==> src/rtl/cpu_pkg.sv <==
// Shared CPU definitions: opcodes, opcode classes, FSM encoding
// and the EX/MEM payload bundle.
package cpu_pkg;

  localparam logic [3:0] OP_ADD = 4'd0;
  localparam logic [3:0] OP_SUB = 4'd1;
  localparam logic [3:0] OP_EVU = 4'd2;
  localparam logic [3:0] OP_EVL = 4'd3;
  localparam logic [3:0] OP_GTE = 4'd4;
  localparam logic [3:0] OP_LTZ = 4'd5;
  localparam logic [3:0] OP_EZ  = 4'd6;
  localparam logic [3:0] OP_EQ  = 4'd7;
  localparam logic [3:0] OP_NE  = 4'd8;

  localparam logic ST_RUN    = 1'b0;
  localparam logic ST_SQUASH = 1'b1;

  typedef struct packed {
    logic [3:0]  op;
    logic [15:0] result;
    logic [3:0]  rd;
  } ex_mem_t;

  function automatic logic is_branch(input logic [3:0] op);
    return (op >= OP_GTE) && (op <= OP_NE);
  endfunction

  function automatic logic is_wb(input logic [3:0] op);
    return op <= OP_EVL;
  endfunction

endpackage

==> src/rtl/branch_target.sv <==
// Branch target adder: pc + 1 + imm, wrapping modulo 2^16.
// Shared with the fetch stage.
module branch_target (
  input  logic [15:0] i_pc,
  input  logic [15:0] i_imm,
  output logic [15:0] o_target
);

  assign o_target = i_pc + 16'd1 + i_imm;

endmodule

==> src/rtl/ex_mem_stage.sv <==
// EX/MEM pipeline register with branch resolution, PC redirect
// and squash of younger in-flight instructions.
module ex_mem_stage
  import cpu_pkg::*;
#(
  parameter int NOP_SQUASH = 2
) (
  input  logic        clk,
  input  logic        rst_n,
  input  logic        in_valid,
  input  logic [3:0]  in_op,
  input  logic [15:0] in_result,
  input  logic        in_taken,
  input  logic [15:0] in_pc,
  input  logic [15:0] in_imm,
  input  logic [3:0]  in_rd,
  input  logic        mem_ready,
  output logic        in_ready,
  output logic        stall,
  output logic        out_valid,
  output logic [3:0]  out_op,
  output logic [15:0] out_result,
  output logic [3:0]  out_rd,
  output logic        out_wb_en,
  output logic        redirect_valid,
  output logic [15:0] redirect_pc,
  output logic        flush
);

  logic        r_state;
  logic [1:0]  r_sq_cnt;
  logic        r_valid;
  ex_mem_t     r_q;
  logic        r_redir;
  logic [15:0] r_redir_pc;

  logic        w_stall;
  logic        w_acc;
  logic        w_acc_run;
  logic        w_acc_sq;
  logic        w_drain;
  logic        w_taken;
  logic [15:0] w_target;

  branch_target u_target (
    .i_pc     (in_pc),
    .i_imm    (in_imm),
    .o_target (w_target)
  );

  assign w_stall   = r_valid && !mem_ready;
  assign w_acc     = in_valid && !w_stall;
  assign w_acc_run = w_acc && (r_state == ST_RUN);
  assign w_acc_sq  = w_acc && (r_state == ST_SQUASH);
  assign w_drain   = !w_acc && mem_ready;
  // Stale ALU flag is only meaningful on branch opcodes
  assign w_taken   = is_branch(in_op) && in_taken;

  always_ff @(posedge clk or negedge rst_n) begin
    if (!rst_n) begin
      r_state    <= ST_RUN;
      r_sq_cnt   <= 2'd0;
      r_valid    <= 1'b0;
      r_q        <= '0;
      r_redir    <= 1'b0;
      r_redir_pc <= 16'd0;
    end else begin
      r_redir <= 1'b0;
      unique case (1'b1)
        w_acc_sq: begin
          r_valid  <= 1'b0;
          r_sq_cnt <= r_sq_cnt - 2'd1;
          if (r_sq_cnt == 2'd1)
            r_state <= ST_RUN;
        end
        w_acc_run: begin
          r_valid     <= 1'b1;
          r_q.op      <= in_op;
          r_q.result  <= in_result;
          r_q.rd      <= in_rd;
          if (w_taken) begin
            r_redir    <= 1'b1;
            r_redir_pc <= w_target;
            r_state    <= ST_SQUASH;
            r_sq_cnt   <= 2'(NOP_SQUASH);
          end
        end
        w_drain: r_valid <= 1'b0;
        default: ;
      endcase
    end
  end

  assign stall          = w_stall;
  assign in_ready       = !w_stall;
  assign out_valid      = r_valid;
  assign out_op         = r_q.op;
  assign out_result     = r_q.result;
  assign out_rd         = r_q.rd;
  assign out_wb_en      = r_valid && is_wb(r_q.op);
  assign redirect_valid = r_redir;
  assign redirect_pc    = r_redir_pc;
  assign flush          = (r_state == ST_SQUASH);

endmodule

==> config.mk <==
export PLATFORM = asap7
export DESIGN_NAME = ex_mem_stage
export DESIGN_NICKNAME = d
export VERILOG_FILES = /design/src/rtl/cpu_pkg.sv /design/src/rtl/branch_target.sv /design/src/rtl/ex_mem_stage.sv
export SDC_FILE = /design/constraint.sdc
export NUM_CORES = 1
export LEC_CHECK = 0
export BUFFER_PORTS_ARGS = -buffer_cell BUFx2_ASAP7_75t_R
export CELL_PAD_IN_SITES_DETAIL_PLACEMENT = 1
export CELL_PAD_IN_SITES_GLOBAL_PLACEMENT = 1
export CORE_MARGIN = 1
export CORE_UTILIZATION = 45
export CORNER = WC
export CTS_CLUSTER_DIAMETER = 10
export DETAILED_ROUTE_END_ITERATION = 10
export GPL_ROUTABILITY_DRIVEN = 0
export PLACE_DENSITY_LB_ADDON = 0.1
export SYNTH_ARGS = -nofsm -noshare
export SYNTH_HDL_FRONTEND = slang
export SYNTH_HIERARCHICAL = 1
export SYNTH_MINIMUM_KEEP_SIZE = 0
export SYNTH_SLANG_ARGS = --single-unit
==> constraint.sdc <==
# times in ps, capacitances in fF
create_clock -name clk -period 1110 [get_ports clk]
set_clock_uncertainty 5 [all_clocks]
set_input_delay 166.5 -clock clk [delete_from_list [all_inputs] [get_ports clk]]
set_output_delay 166.5 -clock clk [all_outputs]
set_load 0.5 [all_outputs]
==> asap7_excerpts/config.mk <==
# Some lines of asap7/config.mk
# The design's config.mk overrides what is set with ?=.
export DONT_USE_CELLS          = *x1p*_ASAP7* *xp*_ASAP7*
export DONT_USE_CELLS          += SDF* ICG*
export MIN_ROUTING_LAYER       ?= M2
export MIN_CLK_ROUTING_LAYER   ?= M4
export MAX_ROUTING_LAYER       ?= M7
==> asap7_excerpts/tech.lef <==
# Some lines of asap7/lef/asap7_tech_1x_201209.lef
LAYER M1
  TYPE ROUTING ;
  DIRECTION VERTICAL ;
  PITCH 0.036 ;
  WIDTH 0.018 ;
END M1
LAYER M2
  TYPE ROUTING ;
  DIRECTION HORIZONTAL ;
  WIDTH 0.018 ;
  PITCH 0.045 0.036 ;
END M2
LAYER M3
  TYPE ROUTING ;
  DIRECTION VERTICAL ;
  PITCH 0.036 ;
  WIDTH 0.018 ;
END M3
LAYER M4
  TYPE ROUTING ;
  DIRECTION HORIZONTAL ;
  PITCH 0.048 ;
  WIDTH 0.024 ;
END M4
LAYER M5
  TYPE ROUTING ;
  DIRECTION VERTICAL ;
  PITCH 0.048 ;
  WIDTH 0.024 ;
END M5
LAYER M6
  TYPE ROUTING ;
  DIRECTION HORIZONTAL ;
  PITCH 0.064 ;
  WIDTH 0.032 ;
END M6
LAYER M7
  TYPE ROUTING ;
  DIRECTION VERTICAL ;
  PITCH 0.064 ;
  WIDTH 0.032 ;
  TYPE ROUTING ;
  DIRECTION VERTICAL ;
END M7
# Some lines of asap7/lef/asap7sc7p5t_28_R_1x_220121a.lef
SITE asap7sc7p5t
  CLASS CORE ;
  SIZE 0.054 BY 0.270 ;
END asap7sc7p5t
==> asap7_excerpts/setRC.tcl <==
# Some lines of asap7/setRC.tcl
# Resistance in kohm and capacitance in fF, per um of wire. Final timing uses extracted values instead.
set_layer_rc -layer M2 -resistance 4.62311E-02 -capacitance 1.84542E-01
set_layer_rc -layer M3 -resistance 3.63251E-02 -capacitance 1.53955E-01
set_layer_rc -layer M4 -resistance 2.03083E-02 -capacitance 1.89434E-01
set_layer_rc -layer M5 -resistance 1.93005E-02 -capacitance 1.71593E-01
set_layer_rc -layer M6 -resistance 1.18619E-02 -capacitance 1.76146E-01
set_layer_rc -layer M7 -resistance 1.25311E-02 -capacitance 1.47030E-01
set_wire_rc -signal -resistance 3.23151E-02 -capacitance 1.73323E-01
set_wire_rc -clock -resistance 5.13971E-02 -capacitance 1.44549E-01
==> asap7_excerpts/cells.lib <==
/* Excerpt of the cell library that the flow read, with its values unchanged. It holds, for a
   selection of cell families, the type with the most total area after synthesis of the first run.
   Some cells of the worst setup path after synthesis of the first run are included. Some of that
   path's arcs have their delay table, in full. Of an arc's conditions, only those that set its
   delay on the path are kept. All files have the units and conditions of the first. Other cells,
   attributes and tables are omitted. */
/* asap7/lib/NLDM/asap7sc7p5t_AO_RVT_SS_nldm_211120.lib.gz */
library (asap7sc7p5t_AO_RVT_SS_nldm_211120) {
  delay_model : table_lookup;
  capacitive_load_unit (1,ff);
  leakage_power_unit : "1pW";
  time_unit : "1ps";
  voltage_unit : "1V";
  nom_temperature : 100;
  nom_voltage : 0.63;
  operating_conditions (PVT_0P63V_100C) {
    process : 1;
    temperature : 100;
    voltage : 0.63;
  }
  lu_table_template (delay_template_7x7_x1) {
    variable_1 : input_net_transition;
    variable_2 : total_output_net_capacitance;
  }
  cell (AO211x2_ASAP7_75t_R) {
    area : 0.23328;
    leakage_power () {
      value : 2513.79;
    }
    pin (Y) {
      direction : output;
      function : "(A1 * A2) + (B) + (C)";
    }
    pin (A1) {
      direction : input;
      capacitance : 0.843544;
    }
    pin (A2) {
      direction : input;
      capacitance : 0.793978;
    }
    pin (B) {
      direction : input;
      capacitance : 0.768002;
    }
    pin (C) {
      direction : input;
      capacitance : 0.807729;
    }
  }
  cell (AO32x1_ASAP7_75t_R) {
    area : 0.11664;
    pin (Y) {
      direction : output;
      function : "(A1 * A2 * A3) + (B1 * B2)";
      timing () {
        related_pin : "A3";
        timing_sense : positive_unate;
        timing_type : combinational;
        when : "(A1 * A2 * B1 * !B2)";
        cell_fall (delay_template_7x7_x1) {
          index_1 ("5, 10, 20, 40, 80, 160, 320");
          index_2 ("0.72, 1.44, 2.88, 5.76, 11.52, 23.04, 46.08");
          values ( \
            "44.4939, 49.8004, 58.4965, 73.722, 102.257, 158.285, 269.835", \
            "45.9461, 51.251, 59.9809, 75.2034, 103.741, 159.765, 271.318", \
            "48.4796, 53.771, 62.5539, 77.7741, 106.299, 162.331, 273.888", \
            "53.504, 58.8017, 67.57, 82.8114, 111.348, 167.387, 278.94", \
            "62.8079, 68.22, 76.9669, 92.2749, 120.799, 176.807, 288.352", \
            "76.1935, 81.9208, 91.1528, 106.802, 135.668, 191.775, 303.288", \
            "96.0535, 102.379, 112.27, 128.566, 157.689, 214.072, 325.856" \
          );
        }
      }
    }
    pin (A1) {
      direction : input;
      capacitance : 0.466978;
    }
    pin (A2) {
      direction : input;
      capacitance : 0.382854;
    }
    pin (A3) {
      direction : input;
      capacitance : 0.431154;
    }
    pin (B1) {
      direction : input;
      capacitance : 0.415392;
    }
    pin (B2) {
      direction : input;
      capacitance : 0.373094;
    }
  }
}
/* asap7/lib/NLDM/asap7sc7p5t_INVBUF_RVT_SS_nldm_220122.lib.gz */
library (asap7sc7p5t_INVBUF_RVT_SS_nldm_211120) {
  cell (INVx1_ASAP7_75t_R) {
    area : 0.04374;
    leakage_power () {
      value : 707.158;
    }
    pin (Y) {
      direction : output;
      function : "!A";
    }
    pin (A) {
      direction : input;
      capacitance : 0.578766;
    }
  }
}
/* asap7/lib/NLDM/asap7sc7p5t_OA_RVT_SS_nldm_211120.lib.gz */
library (asap7sc7p5t_OA_RVT_SS_nldm_211120) {
  lu_table_template (delay_template_7x7_x1) {
    variable_1 : input_net_transition;
    variable_2 : total_output_net_capacitance;
  }
  cell (OA22x2_ASAP7_75t_R) {
    area : 0.1458;
    pin (Y) {
      direction : output;
      function : "(A1 * B1) + (A1 * B2) + (A2 * B1) + (A2 * B2)";
      timing () {
        related_pin : "B2";
        timing_sense : positive_unate;
        timing_type : combinational;
        when : "(A1 * !A2 * !B1)";
        cell_fall (delay_template_7x7_x1) {
          index_1 ("5, 10, 20, 40, 80, 160, 320");
          index_2 ("1.44, 2.88, 5.76, 11.52, 23.04, 46.08, 92.16");
          values ( \
            "39.5447, 45.1788, 54.2457, 69.7489, 98.4056, 154.472, 266.057", \
            "40.8698, 46.5044, 55.5715, 71.0617, 99.7348, 155.799, 267.391", \
            "43.7361, 49.3645, 58.4495, 73.9437, 102.62, 158.677, 270.262", \
            "50.3226, 55.7934, 64.8847, 80.392, 109.175, 165.122, 276.716", \
            "61.493, 67.2732, 76.4221, 92.0613, 120.766, 176.845, 288.433", \
            "77.122, 83.2988, 92.8243, 108.933, 137.984, 194.13, 305.608", \
            "98.1357, 104.947, 115.264, 131.803, 161.098, 217.385, 329.131" \
          );
        }
      }
    }
    pin (A1) {
      direction : input;
      capacitance : 0.505509;
    }
    pin (A2) {
      direction : input;
      capacitance : 0.543659;
    }
    pin (B1) {
      direction : input;
      capacitance : 0.46075;
    }
    pin (B2) {
      direction : input;
      capacitance : 0.51334;
    }
  }
}
/* asap7/lib/NLDM/asap7sc7p5t_SEQ_RVT_SS_nldm_220123.lib */
library (asap7sc7p5t_SEQ_RVT_SS_nldm_220123) {
  cell (DFFASRHQNx1_ASAP7_75t_R) {
    area : 0.37908;
    leakage_power () {
      value : 4004.39;
    }
    pin (QN) {
      direction : output;
      function : "IQN";
    }
    pin (CLK) {
      direction : input;
      capacitance : 0.433982;
    }
    pin (D) {
      direction : input;
      capacitance : 0.527811;
    }
    pin (RESETN) {
      direction : input;
      capacitance : 0.704025;
    }
    pin (SETN) {
      direction : input;
      capacitance : 1.02641;
    }
    ff (IQN,IQNN) {
      clear : "!SETN";
      clocked_on : "CLK";
      next_state : "!D";
      preset : "!RESETN";
    }
  }
}
/* asap7/lib/NLDM/asap7sc7p5t_SIMPLE_RVT_SS_nldm_211120.lib.gz */
library (asap7sc7p5t_SIMPLE_RVT_SS_nldm_211120) {
  lu_table_template (delay_template_7x7_x1) {
    variable_1 : input_net_transition;
    variable_2 : total_output_net_capacitance;
  }
  cell (FAx1_ASAP7_75t_R) {
    area : 0.20412;
    pin (CON) {
      direction : output;
      function : "(!A * !B) + (!A * !CI) + (!B * !CI)";
      timing () {
        related_pin : "CI";
        timing_sense : negative_unate;
        timing_type : combinational;
        when : "(!A * B)";
        cell_rise (delay_template_7x7_x1) {
          index_1 ("5, 10, 20, 40, 80, 160, 320");
          index_2 ("0.72, 1.44, 2.88, 5.76, 11.52, 23.04, 46.08");
          values ( \
            "27.9516, 37.3704, 55.892, 92.704, 166.124, 312.832, 606.115", \
            "29.31, 38.8267, 57.3897, 94.336, 167.778, 314.371, 607.774", \
            "32.0129, 41.5366, 60.1928, 97.097, 170.549, 317.345, 610.632", \
            "38.159, 47.5405, 66.3862, 103.154, 176.615, 323.43, 616.578", \
            "48.9991, 60.1423, 78.7871, 115.905, 189.378, 335.944, 628.896", \
            "62.8874, 77.562, 102.234, 142.413, 215.432, 362.049, 653.64", \
            "81.2644, 100.136, 133.055, 185.991, 268.186, 413.807, 706.208" \
          );
        }
      }
    }
    pin (SN) {
      direction : output;
      function : "(A * B * !CI) + (A * !B * CI) + (!A * B * CI) + (!A * !B * !CI)";
    }
    pin (A) {
      direction : input;
      capacitance : 1.68142;
    }
    pin (B) {
      direction : input;
      capacitance : 1.83977;
    }
    pin (CI) {
      direction : input;
      capacitance : 1.3961;
    }
  }
}
Word level (Yosys, flattened, before mapping) --
Index checks and enable logic that the tools add are counted.
Cells by class: bitwise gates (word level) 1, reductions and logical operators 17, add/subtract/negate cells 3, shifts and indexed selects 0, divide/modulo/power cells 0, multipliers 0, multiplexer cells 8, order comparisons 3, equality and inequality tests 3
Operator list (number):
- adder 16 x 1 -> 16 bit (second input constant) | 1
- adder 16 bit | 1
- logical AND 1 bit | 8
- greater-or-equal comparator 4 x 3 -> 1 bit (second input constant) | 1
- less-or-equal comparator 4 x 2 -> 1 bit (second input constant) | 1
- less-or-equal comparator 4 bit (second input constant) | 1
- two-way mux 1 bit | 4
- != test 2 x 1 -> 1 bit (second input constant) | 2
- one-hot mux 1 bit (2 select lines) | 2
- one-hot mux 2 bit (2 select lines) | 1
- AND reduction 2 bit | 2
- nonzero test 2 bit | 2
- zero test 1 bit | 3
- AND reduction 3 bit | 1
- == test 2 x 1 -> 1 bit (second input constant) | 1
- two-way mux 2 bit | 1
- OR reduction 2 bit | 1
- subtractor 2 x 1 -> 2 bit (second input constant) | 1
- NOT 1 bit | 1
Word-level totals: output and inout bits 46, ROM bits 0, register bits 45, input bits 61, logic and storage cells 43, memories 0, memory bits (writable) 0, bits in latches 0

Longest topological paths before layout --
Gate-level depths: netlist of the first run.
word-level depth 8, depth in mapped cells 10, depth with buffers taken out 10

Modules after synthesis --
Netlist of the first run, hierarchy kept.
By module, submodules not included:
- ex_mem_stage | area each 31.784 µm², seq. area each 17.059 µm², cells each 204, times used 1
- branch_target | area each 13.384 µm², seq. area each 0.000 µm², cells each 109, times used 1

Worst setup path after synthesis of the first run --
Ideal clock, no wire load.
kind input to register, from input port in_pc[0], to register r_redir_pc[12], in the netlist redirect_pc[12], setup time 34.0 ps, path slack 489.6 ps, buffers on the path 0, stages on the path 10, required time 1071.0 ps, arrival 581.4 ps, cell sequence OR2x2 -> FAx1 -> INVx1 -> MAJx2 -> OA211x2 -> AO32x1 -> OA22x2 -> XOR2x2 -> AO211x2 -> OA21x2
Between the ends: cells in the longest elaborated chain, start to end 2
RTL lines:
- start, declared | RTL line ex_mem_stage.sv:14 | input logic [15:0] in_pc,
- adder 16 x 1 -> 16 bit | RTL line branch_target.sv:9 | assign o_target = i_pc + 16'd1 + i_imm;
- adder 16 bit | RTL line branch_target.sv:9
- net w_target[12] | RTL line ex_mem_stage.sv:43 | logic [15:0] w_target;
- end signal, assigned | RTL line ex_mem_stage.sv:83 | r_redir_pc <= w_target;
- end, declared | RTL line ex_mem_stage.sv:35 | logic [15:0] r_redir_pc;
The timed path passes the listed nets, and every way through them passes these cells. A chain may end at the register's enable or synchronous reset.

Final worst setup path of the first run --
Ends and elaborated chain as after synthesis.

Cells and area after synthesis of the first run, for the excerpt's cell types --
Cells by type:
- DFFASRHQNx1 | number 45, total area 17.059 µm²
- AO211x2 | number 16, total area 3.732 µm²
- INVx1 | number 54, total area 2.362 µm²
- OA22x2 | number 2, total area 0.292 µm²
- AO32x1 | number 2, total area 0.233 µm²
- FAx1 | number 1, total area 0.204 µm²
- other types (30) | number 193, total area 21.287 µm²
- total | number 313, total area 45.169 µm²

Worst setup path after synthesis of the first run, arc by arc --
Ideal clock, no wire load.
Launch: kind input to register, input arrival 166.5 ps
Arcs:
- OR2x2 | timing arc A -> Y, edges fall -> fall, input slew 0.0 ps, fanout 1, output load 1.40 fF, arc delay 33.9 ps
- FAx1 | timing arc CI -> CON, edges fall -> rise, input slew 17.4 ps, fanout 2, output load 1.48 fF, arc delay 41.3 ps
- INVx1 | timing arc A -> Y, edges rise -> fall, input slew 74.1 ps, fanout 1, output load 0.88 fF, arc delay 25.0 ps
- MAJx2 | timing arc C -> Y, edges fall -> fall, input slew 26.4 ps, fanout 2, output load 1.35 fF, arc delay 47.0 ps
- OA211x2 | timing arc A2 -> Y, edges fall -> fall, input slew 18.6 ps, fanout 2, output load 0.96 fF, arc delay 50.1 ps
- AO32x1 | timing arc A3 -> Y, edges fall -> fall, input slew 22.0 ps, fanout 4, output load 2.47 fF, arc delay 60.6 ps
- OA22x2 | timing arc B2 -> Y, edges fall -> fall, input slew 35.4 ps, fanout 1, output load 0.89 fF, arc delay 46.7 ps
- XOR2x2 | timing arc B -> Y, edges fall -> rise, input slew 16.2 ps, fanout 1, output load 0.81 fF, arc delay 49.3 ps
- AO211x2 | timing arc C -> Y, edges rise -> rise, input slew 15.8 ps, fanout 1, output load 0.53 fF, arc delay 30.4 ps
- OA21x2 | timing arc B -> Y, edges rise -> rise, input slew 15.8 ps, fanout 1, output load 0.53 fF, arc delay 30.5 ps
End of the path: arrival 581.4 ps, required time 1071.0 ps, path slack 489.6 ps

==> flow_summary.ini, run 1 <==
[min_path]
hold_path_class = flop to flop

[cts]
clockRootBuffer = BUFx2
holdBufCountCts = 0
cts.clk_slew.worst_paths_ps = 55
clock_path_buffers = 2
h-tree-depth = 2
numCtsBuffers = 5
cts-resized-gates = 0
postCtsSetupBuffers = 0
clk_latency_ps = 80
cts_tree = done
clock-sinks = 45

[detailed_routing]
dr.pass1.iters = 2
drt_iter0_markers = 39
vias_per_cell = 5.968
drtAntennaViolNets = 0
drc = 0
dr_total_vias = 3187
post_drt_wl_per_cell_um = 1.631
drt-total-wl_um = 871

[floorplan]
fp.dieH_um = 12.02
io_pins = 107
rows = 36
fp.dieW_um = 12.02
core-area_um2 = 97.10
start_util_pct = 46.52
die-area_um2 = 144.4

[setup_path]
r2r_setup_slack_ps = 552
start_kind = input pin
cp_slowest_cell = AO32x1
path_class = input pin to flop
path_cells = BUFx2 -> OR2x2 -> FAx1 -> INVx1 -> MAJx2 -> OA211x2 -> AO32x1 -> OA22x2 -> XOR2x2 -> AO211x2 -> OA21x2
end_kind = flop
path_buf_inv = 2
crit_family = compound AO/OA/AOI/OAI gates
cp_data_required_time_ps = 1160
cp_slowest_stage_delay_ps = 64
arrival_ps = 632
worstPathMaxFanout = 4

[logic_synthesis]
yosys.area.top_type = DFFASRHQNx1
yosysWarnings = 33
synth_area_leaders = DFFASRHQNx1, AO211x2, AO21x1
syn_inst = 313
synthDistinctLibCells = 36
synth.top_cell.area_share_pct = 37.77
ys_ff_latch = 45
yosysSeqAreaShare_pct = 37.77
netlist_area_um2 = 45.17
avgSynthCellArea_um2 = 0.1443

[timing]
rsz0062_at_grt = false
hold_ws_ps = 85.30
worst_pin_slew_ps = 248.7
finalHoldViolations = 0
setup_viol = 0
timing.setup.tns_ps = 0
fmax_mhz = 1720
fin_crit_sh_pct = 52.37
drv_slew = 0
max_slew_margin_pct = 22.27
fin_crit_ps = 581.3

[final_layout]
fillers = 752
antenna_cells = 0
nets = 523
final_common_cell = BUFx2
final_cell_mix = BUFx2, INVx1, DFFASRHQNx1, TIEHIx1, AO21x1
area_growth_pct = 25.18
drive_above_1_share_pct = 46.97

[grt]
overflow = 0
m3_usage_pct = 15.34
use_m2_pct = 15.81
grt_max_degree = 27
grt.m4_usage_pct = 1.955
busiest_layer = M2
grt_pass1_wl_mm = 1.467
grt_pass1_vias = 3266
grt_usage_pct = 7.452

[placement]
io_buffers = 106
dp_hpwl_um = 725.4

[pwr]
ir_drop_mv = 1.215
cellPowerDensity_mw_per_mm2 = 3143
power_leakage_nw = 496.2

[job]
cap_violations = 0

[outcome]
outcome = finished clean
[routing by layer]
metal  routed length (um)  part of all wire [%]
M2                    331                    38
M3                    425                    49
M4                     57                   6.5
M5                     56                   6.4
M6                      0                     0
M7                      0                     0
[registers in the layout, summed over array words and instances (netlist names)]
signal,count
r_sq_cnt,2
redirect_pc,16
out_rd,4
redirect_valid,1
out_result,16
out_valid,1
out_op,4
flush,1
[worst paths after layout]
| kind | from | end | cells after the start |
|---|---|---|---|
| max in group asynchronous | rst_n | out_result[15]$_DFFE_PN0P_ | 2 |
| worst min register to register | r_sq_cnt[1]$_DFFE_PN0P_ | r_sq_cnt[1]$_DFFE_PN0P_ | 1 |
| worst max register to register | out_valid$_DFFE_PN0P_ | redirect_pc[5]$_DFFE_PN0P_ | 4 |
| worst min-delay path | r_sq_cnt[1]$_DFFE_PN0P_ | r_sq_cnt[1]$_DFFE_PN0P_ | 1 |
| worst max-delay path | in_pc[0] | redirect_pc[12]$_DFFE_PN0P_ | 11 |
| min in group asynchronous | rst_n | redirect_pc[15]$_DFFE_PN0P_ | 1 |
[worst reg2reg max path: cells and delay by family, from the launching register on]
| family | cells | stage delay [ps] |
|---|---|---|
| flip-flops | 1 | 114 |
| AO/OA/AOI/OAI | 3 | 321 |
| AND/OR/NAND/NOR | 1 | 93 |
[kinds of logic (layout without fill, tap and decap cells)]
| group | count (synthesis) | after routing | synth area share [%] |
|---|---|---|---|
| compound gates | 93 | 93 | 26.40 |
| xor+xnor | 29 | 29 | 10.49 |
| fa+ha+maj | 13 | 13 | 3.938 |
| buf+inv | 67 | 172 | 7.973 |
| flops | 45 | 45 | 37.77 |
| other cells | 1 | 45 | 0.09684 |
| simple gates | 65 | 65 | 13.33 |
[synth_stat cells]
master       number
AO221x1           1
INVx2             1
OA211x2           5
BUFx6f            4
FAx1              1
BUFx2             7
OA22x2            2
AO211x2          16
AND2x2           11
OAI21x1           2
AND4x2            2
AND4x1            2
NAND2x2           1
AO32x1            2
DFFASRHQNx1      45
INVx1            54
NAND3x1           2
NOR2x1           27
BUFx3             1
OR4x1             3
AOI211x1          4
AO21x1           33
AO31x2            1
XNOR2x2           9
AOI21x1           6
TIEHIx1           1
XNOR2x1           2
NAND2x1           4
XOR2x1            4
AND3x1            6
OR3x1             1
OA21x2           20
MAJx2            12
XOR2x2           14
AOI22x1           1
OR2x2             6
[final cells by class]
cell class	count	area, um^2	area share [%]
multi-input cells	200	24.47	43.27
flip-flops and latches	45	17.06	30.17
repair buffers	109	7.946	14.05
inverters	55	2.420	4.281
well taps	72	2.100	3.713
tie cells	45	1.968	3.481
clock buffers	8	0.5832	1.031
[per-stage QoR]
step	util [%]	cell area [um^2]	setup slack [ps]	std cells	power, mW
floorplan	-	47.09	489.6	357	0.1328
finish	58.23	56.54	528.7	534	0.1777
global route	58.23	56.54	521.3	534	0.1864
CTS	58.23	56.54	525.6	534	0.1798
detailed placement	57.63	55.96	431.8	526	0.1633
global placement	57.63	55.96	439.9	526	0.1615
[report_power, final]
group	internal (mW)	switching (mW)
Combinational	0.0483	0.0378
Sequential	0.0643	0.0102
Clock	0.00564	0.0111
Total	0.118	0.0590
Note: power is estimated with default switching activity, not from simulation.
==> inputs of run 2 (changes only) <==
--- a/config.mk
+++ b/config.mk
@@ -9,7 +9,7 @@
 export CELL_PAD_IN_SITES_DETAIL_PLACEMENT = 1
 export CELL_PAD_IN_SITES_GLOBAL_PLACEMENT = 1
 export CORE_MARGIN = 1
-export CORE_UTILIZATION = 45
+export CORE_UTILIZATION = 41
 export CORNER = WC
 export CTS_CLUSTER_DIAMETER = 10
 export DETAILED_ROUTE_END_ITERATION = 10
==> constraint.sdc (replaced) <==
# times in ps, capacitances in fF
create_clock -name clk -period 580 [get_ports clk]
set_clock_uncertainty 5 [all_clocks]
set_input_delay 87 -clock clk [delete_from_list [all_inputs] [get_ports clk]]
set_output_delay 87 -clock clk [all_outputs]
set_load 0.5 [all_outputs]
==> run 2 against run 1 <==
Effect of this change:
- cell count rose by 1.3%
- wire length rose by 0.23%
- non-clock buffer count rose by 3
- sequential power rose by 92%
- register-to-register slack got worse by 410 ps
- utilization fell by 4.9 points
- power rose by 93%
- count of clock-buffer cells in the layout fell by 1
- cell area rose by 0.80%
==> flow_summary.ini, run 2 (synthesis gave the netlist of run 1 again) <==
[floorplan]
core-area_um2 = 106.9
io_pins = 107
fp.dieH_um = 12.50
fp.dieW_um = 12.50
start_util_pct = 42.24
rows = 38
die-area_um2 = 156.2

[pwr]
seqPwrFrac_pct = 41.6
power_leakage_nw = 502.2
ir_drop_mv = 3.159
switching_share_pct = 33.01
p_sw_mw = 0.1132
intPower_mw = 0.2293
total_power_mw = 0.3430
power_frac_comb_pct = 48.2
clkPwrFrac_pct = 10.2
cellPowerDensity_mw_per_mm2 = 6019

[grt]
grt_usage_pct = 7.254
grt_pass1_vias = 3423
overflow = 0
grt_pass1_wl_mm = 1.474
grt_max_degree = 49

[final_layout]
area_growth_pct = 26.18
final_common_cell = BUFx2
drive_above_1_share_pct = 47.31
nets = 526
final_cell_mix = BUFx2, INVx1, DFFASRHQNx1, TIEHIx1, AO21x1
fin_util_pct = 53.30
antenna_cells = 0
fillers = 806
regArea_um2 = 17.06
multi_input_area_um2 = 24.47

[timing]
hold_ws_ps = 18.46
worst_pin_slew_ps = 238.4
fmax_mhz = 2014
rsz0062_at_grt = false
fin_crit_ps = 496.6
finalHoldViolations = 0
setup_viol = 0
fin_crit_sh_pct = 85.63
drv_slew = 0
fin_ws_ps = 83.36
max_slew_margin_pct = 25.50

[setup_path]
cp_slowest_stage_delay_ps = 65
arrival_ps = 547
cp_data_required_time_ps = 630
worstPathMaxFanout = 4
cp_slowest_cell = AO32x1
path_cells = BUFx2 -> OR2x2 -> FAx1 -> INVx1 -> MAJx2 -> OA211x2 -> AO32x1 -> OA22x2 -> XOR2x2 -> AO211x2 -> OA21x2
path_class = input pin to flop
end_kind = flop
start_kind = input pin

[cts]
clock-sinks = 45
clk_latency_ps = 82
postCtsSetupBuffers = 0
numCtsBuffers = 5
cts.clk_slew.worst_paths_ps = 59
h-tree-depth = 2
clock_path_buffers = 2
clockRootBuffer = BUFx2
cts-resized-gates = 0
cts_tree = done
holdBufCountCts = 0

[min_path]
hold_path_class = input pin to flop

[detailed_routing]
post_drt_wl_per_cell_um = 1.614
drtAntennaViolNets = 0
wl_m2_um = 315
wl_m3_um = 418
dr_total_vias = 3177
drt-total-wl_um = 873
drc = 0
wl_m4_um = 85
vias_per_cell = 5.872
drt_iter0_markers = 67
dr.pass1.iters = 2

[placement]
dp_hpwl_um = 718.5
dp_slack_ps = -10.32
io_buffers = 106

[outcome]
outcome = finished clean

[job]
cap_violations = 0
run 2: cell count changes in the layout (fill, tap and decap cells not counted):
| cell | previous run | this run |
|---|---|---|
| INVx3 | 0 | 1 |
| BUFx8 | 0 | 1 |
| BUFx3 | 0 | 1 |
run 2: worst paths after layout:
kind	from	to	slack, ps	cells past startpoint
min reg2reg	r_sq_cnt[1]$_DFFE_PN0P_	r_sq_cnt[1]$_DFFE_PN0P_	86	1
min in group asynchronous	rst_n	out_result[15]$_DFFE_PN0P_	32	1
max in group asynchronous	rst_n	redirect_pc[15]$_DFFE_PN0P_	386	2
min	in_result[13]	out_result[13]$_DFFE_PN0P_	18	2
max	in_pc[0]	redirect_pc[12]$_DFFE_PN0P_	83	11
max reg2reg	out_valid$_DFFE_PN0P_	redirect_pc[11]$_DFFE_PN0P_	140	4
run 2: layer usage:
| metal | part of all wire, % | global-route usage [%] | vias up |
|---|---|---|---|
| M7 | 0 | 0 | - |
| M6 | 0 | 0 | 0 |
| M5 | 6.2 | 2.951 | 0 |
| M4 | 9.7 | 2.539 | 59 |
| M3 | 48 | 15.12 | 152 |
| M2 | 36 | 14.84 | 1685 |
| M1 | - | - | 1281 |
run 2: worst max-delay path: cells and delay by family:
family                   cells  cell delay [ps]
AO/OA/AOI/OAI                5              228
adder cells (fa/ha/maj)      2               91
buffers and inverters        2               51
XOR/XNOR                     1               50
AND/OR/NAND/NOR              1               38
run 2: metrics by stage:
step	std cells	setup TNS [ps]	area (um^2)
floorplan	357	0	47.09
global placement	533	-6.410	56.31
detailed placement	533	-11.30	56.31
CTS	541	0	56.99
global route	541	0	56.99
finish	541	0	56.99
run 2: area by class of cell:
class | instances | area share [%]
timing repair buffer | 112 | 14.35
clock buffer | 7 | 1.074
inverter | 55 | 4.247
tie | 45 | 3.454
multi-input combinational | 200 | 42.93
clock inverter | 1 | 0.1279
sequential | 45 | 29.93
tap | 76 | 3.888
run 2: power by group through the flow:
stage / clock [mW] / sequential, mW / combinational, mW
after floorplan: 0 / 0.143 / 0.111
after global placement: 0 / 0.144 / 0.166
after detailed placement: 0 / 0.145 / 0.168
after CTS: 0.0365 / 0.143 / 0.168
after global routing: 0.0387 / 0.145 / 0.177
final: 0.0351 / 0.143 / 0.165
==> inputs of run 3 (changes only) <==
--- a/config.mk
+++ b/config.mk
@@ -9,7 +9,7 @@
 export CELL_PAD_IN_SITES_DETAIL_PLACEMENT = 1
 export CELL_PAD_IN_SITES_GLOBAL_PLACEMENT = 1
 export CORE_MARGIN = 1
-export CORE_UTILIZATION = 41
+export CORE_UTILIZATION = 40
 export CORNER = WC
 export CTS_CLUSTER_DIAMETER = 10
 export DETAILED_ROUTE_END_ITERATION = 10
@@ -17,6 +17,4 @@
 export PLACE_DENSITY_LB_ADDON = 0.1
 export SYNTH_ARGS = -nofsm -noshare
 export SYNTH_HDL_FRONTEND = slang
-export SYNTH_HIERARCHICAL = 1
-export SYNTH_MINIMUM_KEEP_SIZE = 0
 export SYNTH_SLANG_ARGS = --single-unit
==> run 3 against run 2 <==
Effect of this change:
- maximum frequency increased by 5.6%
- critical path depth decreased by 8
- setup slack better by 26 ps
- cell count fell by 1.7%
- utilization fell by 0.075 points
- die area down 3.8%
- register-to-register slack lost 27 ps
- power decreased by 1.2%
- via count is 1.4% higher
- flip-flop and latch count unchanged
- cell area shrank 4.8%
- synthesized area shrank 6.9%
- critical endpoint is now flush
- largest power group unchanged
==> flow_summary.ini, run 3 <==
[logic_synthesis]
yosysSeqAreaShare_pct = 40.55
synth_ff_type = DFFASRHQNx1
ys_ff_latch = 45
syn_inst = 306
synth_area_leaders = DFFASRHQNx1, XOR2x2, AO21x1
yosysWarnings = 1
avgSynthCellArea_um2 = 0.1375
synthDistinctLibCells = 35
synth.top_cell.area_share_pct = 40.55
synth-async-reset-ratio_pct = 100.0
post-synth-top-count-cell = INVx1
yosys.area.top_type = DFFASRHQNx1
netlist_area_um2 = 42.06
synth.top_cells.by_count = INVx1, DFFASRHQNx1, AO21x1, AND3x1

[detailed_routing]
drt_iter0_markers = 67
drc = 0
vias_per_cell = 6.055
drt-total-wl_um = 895
dr.pass1.iters = 2
post_drt_wl_per_cell_um = 1.682
wl_m3_um = 438
wl_m2_um = 318
wl_m4_um = 79
drtAntennaViolNets = 0
dr_total_vias = 3221

[final_layout]
fin_util_pct = 53.22
antenna_cells = 0
nets = 519
final_common_cell = BUFx2
area_growth_pct = 29.01
drive_above_1_share_pct = 46.29
stdcell_area_um2 = 54.27
final_cell_mix = BUFx2, INVx1, DFFASRHQNx1, TIEHIx1, AO21x1

[floorplan]
die-area_um2 = 150.2
fp.dieH_um = 12.25
fp.dieW_um = 12.25
start_util_pct = 41.26
io_pins = 107
core-area_um2 = 102.0
rows = 37

[timing]
fin_crit_sh_pct = 81.11
max_slew_margin_pct = 32.51
fmax_mhz = 2126
finalHoldViolations = 0
rsz0062_at_grt = false
timing.setup.tns_ps = 0
drv_slew = 0
worst_pin_slew_ps = 216.0
fin_crit_ps = 470.5
setup_viol = 0

[cts]
clockRootBuffer = BUFx2
cts-resized-gates = 0
clock-sinks = 45
clk_latency_ps = 84
clock_path_buffers = 2
cts.clk_slew.worst_paths_ps = 60
cts_tree = done
holdBufCountCts = 0
h-tree-depth = 2
numCtsBuffers = 5
postCtsSetupBuffers = 0

[job]
cap_violations = 0

[setup_path]
worstSetupEndpoint = flush
arrival_ps = 378
crit_path_start = flush$_DFFE_PN0P_
cp_data_required_time_ps = 488
end_kind = output pin
path_class = flop to output pin
r2r-start = out_valid$_DFFE_PN0P_
start_kind = flop
r2r_end = redirect_pc[3]$_DFFE_PN0P_
worstPathMaxFanout = 28
r2r_cells = 6
r2r_setup_slack_ps = 113

[grt]
overflow = 0
grt_max_degree = 33
grt_pass1_wl_mm = 1.471
grt_pass1_vias = 3386
grt_usage_pct = 7.499

[pwr]
power_leakage_nw = 498.2
ir_drop_mv = 2.272
cellPowerDensity_mw_per_mm2 = 6244
total_power_mw = 0.3389

[outcome]
outcome = finished clean

[placement]
io_buffers = 106
placed_area_um2 = 53.41
dp_hpwl_um = 722.7

[min_path]
hold_path_class = input pin to flop
[run 3: cell count changes in the layout (fill, tap and decap cells not counted), sizes merged, moves of 4 or more]
cell | previous run | this run
NOR2 | 27 | 4
AND3 | 6 | 26
AO211 | 16 | 1
AND2 | 11 | 22
NAND2 | 5 | 14
OR3 | 1 | 9
XNOR2 | 11 | 3
INV | 56 | 51
OA21 | 20 | 15
AO21 | 33 | 37
XOR2 | 18 | 22
[run 3: report_power, final]
group | internal, mW | switching (mW)
registers | 0.121 | 0.0156
clock network | 0.0190 | 0.0230
logic | 0.0890 | 0.0706
[run 3: layer usage]
metal	GRT usage, %	vias to the layer above	share of wire, %
M7	0	-	0
M6	0	0	0
M1	-	1270	-
M2	14.57	1736	36
M3	15.90	161	49
M4	2.753	54	8.8
M5	3.344	0	6.5
[run 3: through the flow]
step           worst slack [ps]  instances  hold slack [ps]
2_1_floorplan             115.3        350            53.75
3_3_place_gp              87.55        524            77.93
3_5_place_dp              80.80        524            81.22
4_1_cts                   101.8        532            15.70
5_1_grt                   82.40        532            10.18
6_report                  109.5        532            17.78
[run 3: layout make-up]
class	count	area (um^2)
tie	45	1.968
fill	790	47.69
clock buffer	7	0.7727
sequential	45	17.06
timing repair buffer	111	8.092
inverter	50	2.202
clock inverter	1	0.08748
tap	74	2.158
multi-input combinational	199	21.93
[run 3: worst min path at each step]
stage / to / cells after the start / from / slack (ps)
floorplan: flush$_DFFE_PN0P_ / 0 / rst_n / 54
global placement: out_result[14]$_DFFE_PN0P_ / 1 / out_result[14]$_DFFE_PN0P_ / 78
detailed placement: out_result[14]$_DFFE_PN0P_ / 1 / out_result[14]$_DFFE_PN0P_ / 81
CTS: out_result[14]$_DFFE_PN0P_ / 3 / in_result[14] / 16
global route: out_result[14]$_DFFE_PN0P_ / 3 / in_result[14] / 10
finish: out_result[14]$_DFFE_PN0P_ / 3 / in_result[14] / 18
[run 3: critical path: stages, from the launching register on]
cell,delay [ps]
DFFASRHQNx1,111
BUFx2,101
INVx1,42
BUFx2,39
[run 3: cells by family (layout without fill, tap and decap cells)]
family,count (synthesis),count (layout),synth area share [%]
other,1,45,0.1040
adders and majority gates,11,11,3.605
and+or+nand+nor,87,87,18.79
buffers and inverters,61,169,7.210
xor gates and xnor gates,25,25,9.532
DFF,45,45,40.55
AOI/OAI and AO/OA,76,76,20.21
